--- src/rtl/frame_ram_arbiter.sv ---
// Frame RAM port owner: display fetch (2-cycle latency, absolute read priority), pixel RMW (ack at +3, +1 off-screen), full clear.
// Backpressure: pix_req stalls while display reads or a clear is running; display is never stalled.
module frame_ram_arbiter #(
   parameter int WIDTH  = 640,
   parameter int HEIGHT = 480
) (
   input  logic              Clk,
   input  logic              Reset,
   input  logic              disp_req,
   input  logic [9:0]        disp_x,
   output logic [HEIGHT-1:0] disp_data,
   output logic              disp_valid,
   input  logic              pix_req,
   input  logic [9:0]        pix_x,
   input  logic [8:0]        pix_y,
   input  logic              pix_val,
   output logic              pix_ack,
   output logic              pix_hit,
   input  logic              clr_start,
   output logic              clr_busy,
   output logic              ram_we,
   output logic [19:0]       ram_write_address,
   output logic [19:0]       ram_read_address,
   output logic [HEIGHT-1:0] ram_data_In,
   input  logic [HEIGHT-1:0] ram_data_Out
);

   localparam logic [9:0] WIDTH_L  = 10'(WIDTH);
   localparam logic [8:0] HEIGHT_L = 9'(HEIGHT);
   localparam logic [9:0] LAST_COL = 10'(WIDTH - 1);

   typedef enum logic [2:0] {S_IDLE, S_WAIT1, S_WAIT2, S_WRITE, S_CLEAR} state_t;

   state_t            state_q, state_d;
   logic [9:0]        rd_addr_q, rd_addr_d;
   logic [9:0]        wr_addr_q, wr_addr_d;
   logic [HEIGHT-1:0] wdata_q, wdata_d;
   logic              we_q, we_d;
   logic              ack_q, ack_d;
   logic              hit_q, hit_d;
   logic              busy_q, busy_d;
   logic [9:0]        cnt_q, cnt_d;
   logic [9:0]        x_q, x_d;
   logic [8:0]        y_q, y_d;
   logic              val_q, val_d;
   logic              dv1_q, dv1_d;
   logic              dv2_q, dv2_d;
   logic              pix_wall;

   assign pix_wall = (pix_x >= WIDTH_L) || (pix_y >= HEIGHT_L);

   always_ff @(posedge Clk or posedge Reset) begin
      if (Reset) begin
         state_q   <= S_IDLE;
         rd_addr_q <= '0;
         wr_addr_q <= '0;
         wdata_q   <= '0;
         we_q      <= 1'b0;
         ack_q     <= 1'b0;
         hit_q     <= 1'b0;
         busy_q    <= 1'b0;
         cnt_q     <= '0;
         x_q       <= '0;
         y_q       <= '0;
         val_q     <= 1'b0;
         dv1_q     <= 1'b0;
         dv2_q     <= 1'b0;
      end else begin
         state_q   <= state_d;
         rd_addr_q <= rd_addr_d;
         wr_addr_q <= wr_addr_d;
         wdata_q   <= wdata_d;
         we_q      <= we_d;
         ack_q     <= ack_d;
         hit_q     <= hit_d;
         busy_q    <= busy_d;
         cnt_q     <= cnt_d;
         x_q       <= x_d;
         y_q       <= y_d;
         val_q     <= val_d;
         dv1_q     <= dv1_d;
         dv2_q     <= dv2_d;
      end
   end

   always_comb begin
      state_d = state_q;
      case (state_q)
         S_IDLE: begin
            if (clr_start)                 state_d = S_CLEAR;
            else if (pix_req && pix_wall)  state_d = S_WRITE;
            else if (pix_req && !disp_req) state_d = S_WAIT1;
         end
         S_WAIT1: state_d = S_WAIT2;
         S_WAIT2: state_d = S_WRITE;
         S_WRITE: state_d = S_IDLE;
         S_CLEAR: if (cnt_q == LAST_COL) state_d = S_IDLE;
         default: state_d = S_IDLE;
      endcase
   end

   // Registered RAM-side outputs; the display path always wins the read address.
   always_comb begin
      rd_addr_d = disp_req ? disp_x : rd_addr_q;
      wr_addr_d = wr_addr_q;
      wdata_d   = wdata_q;
      we_d      = 1'b0;
      ack_d     = 1'b0;
      hit_d     = hit_q;
      busy_d    = 1'b0;
      cnt_d     = cnt_q;
      x_d       = x_q;
      y_d       = y_q;
      val_d     = val_q;
      dv1_d     = disp_req;
      dv2_d     = dv1_q;
      case (state_q)
         S_IDLE: begin
            if (clr_start) begin
               we_d      = 1'b1;
               wr_addr_d = '0;
               wdata_d   = '0;
               busy_d    = 1'b1;
               cnt_d     = '0;
            end else if (pix_req && pix_wall) begin
               ack_d = 1'b1;
               hit_d = 1'b1;
            end else if (pix_req && !disp_req) begin
               x_d       = pix_x;
               y_d       = pix_y;
               val_d     = pix_val;
               rd_addr_d = pix_x;
            end
         end
         S_WAIT2: begin
            wdata_d      = ram_data_Out;
            wdata_d[y_q] = val_q;
            wr_addr_d    = x_q;
            we_d         = 1'b1;
            hit_d        = ram_data_Out[y_q];
            ack_d        = 1'b1;
         end
         S_CLEAR: begin
            if (cnt_q != LAST_COL) begin
               we_d      = 1'b1;
               busy_d    = 1'b1;
               wdata_d   = '0;
               wr_addr_d = cnt_q + 10'd1;
               cnt_d     = cnt_q + 10'd1;
            end else begin
               cnt_d = '0;
            end
         end
         default: ;
      endcase
   end

   assign disp_data         = ram_data_Out;
   assign disp_valid        = dv2_q;
   assign pix_ack           = ack_q;
   assign pix_hit           = hit_q;
   assign clr_busy          = busy_q;
   assign ram_we            = we_q;
   assign ram_write_address = {10'd0, wr_addr_q};
   assign ram_read_address  = {10'd0, rd_addr_q};
   assign ram_data_In       = wdata_q;

endmodule
--- config.mk ---
export PLATFORM = asap7
export DESIGN_NAME = frame_ram_arbiter
export DESIGN_NICKNAME = d
export VERILOG_FILES = /design/src/rtl/frame_ram_arbiter.sv
export SDC_FILE = /design/constraint.sdc
export NUM_CORES = 2
export LEC_CHECK = 0
export BUFFER_PORTS_ARGS = -buffer_cell BUFx3_ASAP7_75t_R
export CAP_MARGIN = 20
export CORE_AREA = 2.5 2.5 48.8 49
export CORNER = TC
export DETAILED_ROUTE_END_ITERATION = 10
export DIE_AREA = 0 0 51.3 51.5
export PLACE_DENSITY_LB_ADDON = 0.12
export SLEW_MARGIN = 20
export SYNTH_ARGS = -nofsm -noshare
export SYNTH_HDL_FRONTEND = slang
export SYNTH_SLANG_ARGS = --single-unit
--- constraint.sdc ---
# times in ps, capacitances in fF
create_clock -name Clk -period 2320 [get_ports Clk]
set_input_delay 348 -clock Clk [delete_from_list [all_inputs] [get_ports Clk]]
set_output_delay 348 -clock Clk [all_outputs]
set_load 5 [all_outputs]
==> impl_metrics.env <==
export IMPL_crit_type="in -> out"
export IMPL_max_cap_violations=0
export IMPL_syn_mean_instance_area_um2=0.119
export IMPL_m4_length_um=5060
export IMPL_area_growth_pct=21.8
export IMPL_clk_latency_ps=94
export IMPL_status="finished, final reports clean"
export IMPL_core_mm2=0.00213
export IMPL_slowest_delay_ps=34
export IMPL_netlist_top_cells_area="DFFASRHQNx1 (34%), BUFx2 (9.7%), OAI21x1 (9.7%), AOI21x1 (9.4%), OR3x1 (7.7%)"
export IMPL_synth_most_common_cell="BUFx2"
export IMPL_drv_slew=0
export IMPL_p_sw_share_pct=50.4
export IMPL_diodes=0
export IMPL_cts_tree="built"
export IMPL_power_density_mw_per_mm2=2700
export IMPL_nNetsFinal=6788
export IMPL_dp_cells=6642
export IMPL_drive_gt1_share_pct=33.9
export IMPL_numCtsBuffers=37
export IMPL_vias=57100
export IMPL_pre_cts_ws_ps=1525
export IMPL_dieArea_mm2=0.00264
export IMPL_crit_family="buffers and inverters"
export IMPL_post_cts_resize_count=0
export IMPL_yosys_area_top_type_share_pct=34.2
export IMPL_end_kind="output port"
export IMPL_clockBufferDepth=3
export IMPL_initial_core_util_pct=28.0
export IMPL_wirelength_um=34000
export IMPL_hold_path_class="reg -> reg"
export IMPL_synth_area_um2=597
export IMPL_cts_setup_buffers=0
export IMPL_wl_m3_um=14700
export IMPL_drtAntennaViolNets=0
export IMPL_grt_max_degree=149
export IMPL_clock_power_share_pct=15.4
export IMPL_p_seq_share_pct=20.7
export IMPL_p_int_uw=974
export IMPL_p_switching_uw=989
export IMPL_port_buffers=1499
export IMPL_ys_flop_type="DFFASRHQNx1"
export IMPL_p_leak_uw=0.601
export IMPL_ys_seq_area_share_pct=34.2
export IMPL_clockRootBuffer="BUFx16f"
export IMPL_drt_pass1_iter_count=4
export IMPL_cpMostUsedCell="BUFx3"
export IMPL_min_period_ps=762
export IMPL_yosys_area_top_type="DFFASRHQNx1"
export IMPL_slowest_stage="BUFx3"
export IMPL_hold_violations=0
export IMPL_die_w_um=51.3
export IMPL_path_max_fanout=3
export IMPL_worstPathArrival_ps=414
export IMPL_cts_sinks=539
export IMPL_finalCritPeriodShare_pct=32.9
export IMPL_routabilityCongestion=0.597
export IMPL_layout_setup_ws_ps=1558
export IMPL_fin_tns_setup_ps=0
export IMPL_drt_initial_drc_count=1124
export IMPL_relSlewSlack_pct=17.4
export IMPL_dpl_hpwl_um=26100
export IMPL_crit_buf_inv=2
export IMPL_pin_count=1520
export IMPL_ys_types=40
export IMPL_path_cells="BUFx3 > BUFx3"
export IMPL_crit_path_start_kind="primary input"
export IMPL_cts_max_level=2
export IMPL_yosys_top_cells_count="BUFx2 (794), INVx1 (774), DFFASRHQNx1 (539)"
export IMPL_cts_hold_buf=0
export IMPL_grt_first_pass_wirelength_um=43100
export IMPL_ys_async_sr_fraction_pct=100
export IMPL_fin_cells=6728
export IMPL_comb_power_share_pct=63.8
export IMPL_wl_m2_um=12100
export IMPL_tightest_slew_ps=264
export IMPL_max_clock_freq_mhz=1310
export IMPL_finalClockSkew_ps=12.1
export IMPL_crit_required_ps=1972
export IMPL_setup_viol=0
export IMPL_remaining_drc_errors=0
export IMPL_cts_reportedPaths_clkPinSlew_ps=17
export IMPL_synth_seq_cells=539
export IMPL_avgRoutedWirePerCell_um=5.06
export IMPL_grt_pass1_vias=45400
export IMPL_rsz0062_at_grt="false"
export IMPL_yosysWarnings=1
export IMPL_die_y_um=51.5
export IMPL_vias_per_cell=8.49
export IMPL_grt_use_total_pct=14.7
export IMPL_grt_overflow_total=0
export IMPL_synthCells=5014
export IMPL_num_rows=171
export IMPL_peakVddDrop_v=0.000938
final cells by class:
| cell class | count | area, um^2 |
|---|---|---|
| Clock inverter | 14 | 1.24 |
| Tap cell | 428 | 12.5 |
| Multi-Input combinational cell | 2730 | 281 |
| Timing Repair Buffer | 1630 | 151 |
| Sequential cell | 539 | 204 |
| Clock buffer | 52 | 18.8 |
| Tie cell | 559 | 24.5 |
| Inverter | 776 | 34.1 |
| Fill cell | 10900 | 1410 |
path summary, 6_finish.rpt:
| path | startpoint | end | slack (ps) | cells after the start |
|---|---|---|---|---|
| min | dv1_q | disp_valid | 47 | 1 |
| max in group asynchronous | Reset | ram_data_In[357] | 1626 | 7 |
| max reg2reg | state_q[2] | ram_data_In[273] | 1594 | 9 |
| max | ram_data_Out[373] | disp_data[373] | 1558 | 2 |
| min in group asynchronous | Reset | ram_data_In[85] | 260 | 2 |
| min reg2reg | dv1_q | disp_valid | 47 | 1 |
state kept, by name, summed over array words and instances (netlist names), 3 cells and up:
| signal | cells |
|---|---|
| rd_addr_q | 10 |
| x_q | 10 |
| ram_data_In | 480 |
| state_q | 3 |
| wr_addr_q | 10 |
| y_q | 9 |
| cnt_q | 10 |
per-layer routing:
layer / up-vias / GRT usage (%) / part of all wire, %
M7: - / 0 / 0.015
M6: 14 / 0.338 / 0.28
M5: 36 / 5.13 / 6.2
M4: 1008 / 9.50 / 15
M3: 4784 / 27.0 / 43
M2: 33200 / 30.6 / 36
M1: 18100 / - / -
layout by cell type, fill, tap and decap left out, drive strengths merged:
cell type and count:
BUF 1682, INV 790, DFFASRHQN 539, TIEHI 539, OR3 526, AO21 503, OAI21 494, AOI21 481
NAND2 291, OA211 253, OA21 35, OR4 32, OA33 30, OR2 21, TIELO 20, AND3 14
OAI22 9, AND2 7, AND4 6, NOR2 5, AO221 4, XNOR2 3, AOI211 3, XOR2 3
OR5 2, AO33 2, OA22 2, NOR3 1, AND5 1, OA31 1, AO22 1
power groups by stage:
stage          Sequential [uW]  Clock (uW)  Combinational, uW
5_1_grt                    412         313               1300
4_1_cts                    408         304               1230
2_1_floorplan              408           0                913
3_3_place_gp               413           0               1220
6_report                   407         303               1250
3_5_place_dp               413           0               1230
stage by stage:
stage	cell area [um^2]	power (uW)	hold slack, ps	util, %
4_1_cts	719	1940	47.0	33.7
2_1_floorplan	621	1320	46.6	-
6_report	727	1960	46.9	34.1
5_1_grt	727	2020	48.7	34.1
3_5_place_dp	699	1640	48.1	32.8
3_3_place_gp	698	1630	46.8	32.7
logic make-up (layout without fill, tap and decap cells):
family,count (synthesis),count (layout),synth area share (%)
compound gates,1818,1818,33.5
buf+inv,1743,2472,18.7
xor+xnor,6,6,0.161
simple gates,906,906,13.4
other cells,2,559,0.0147
flops,539,539,34.2
Power figures use the tool's default switching activity.
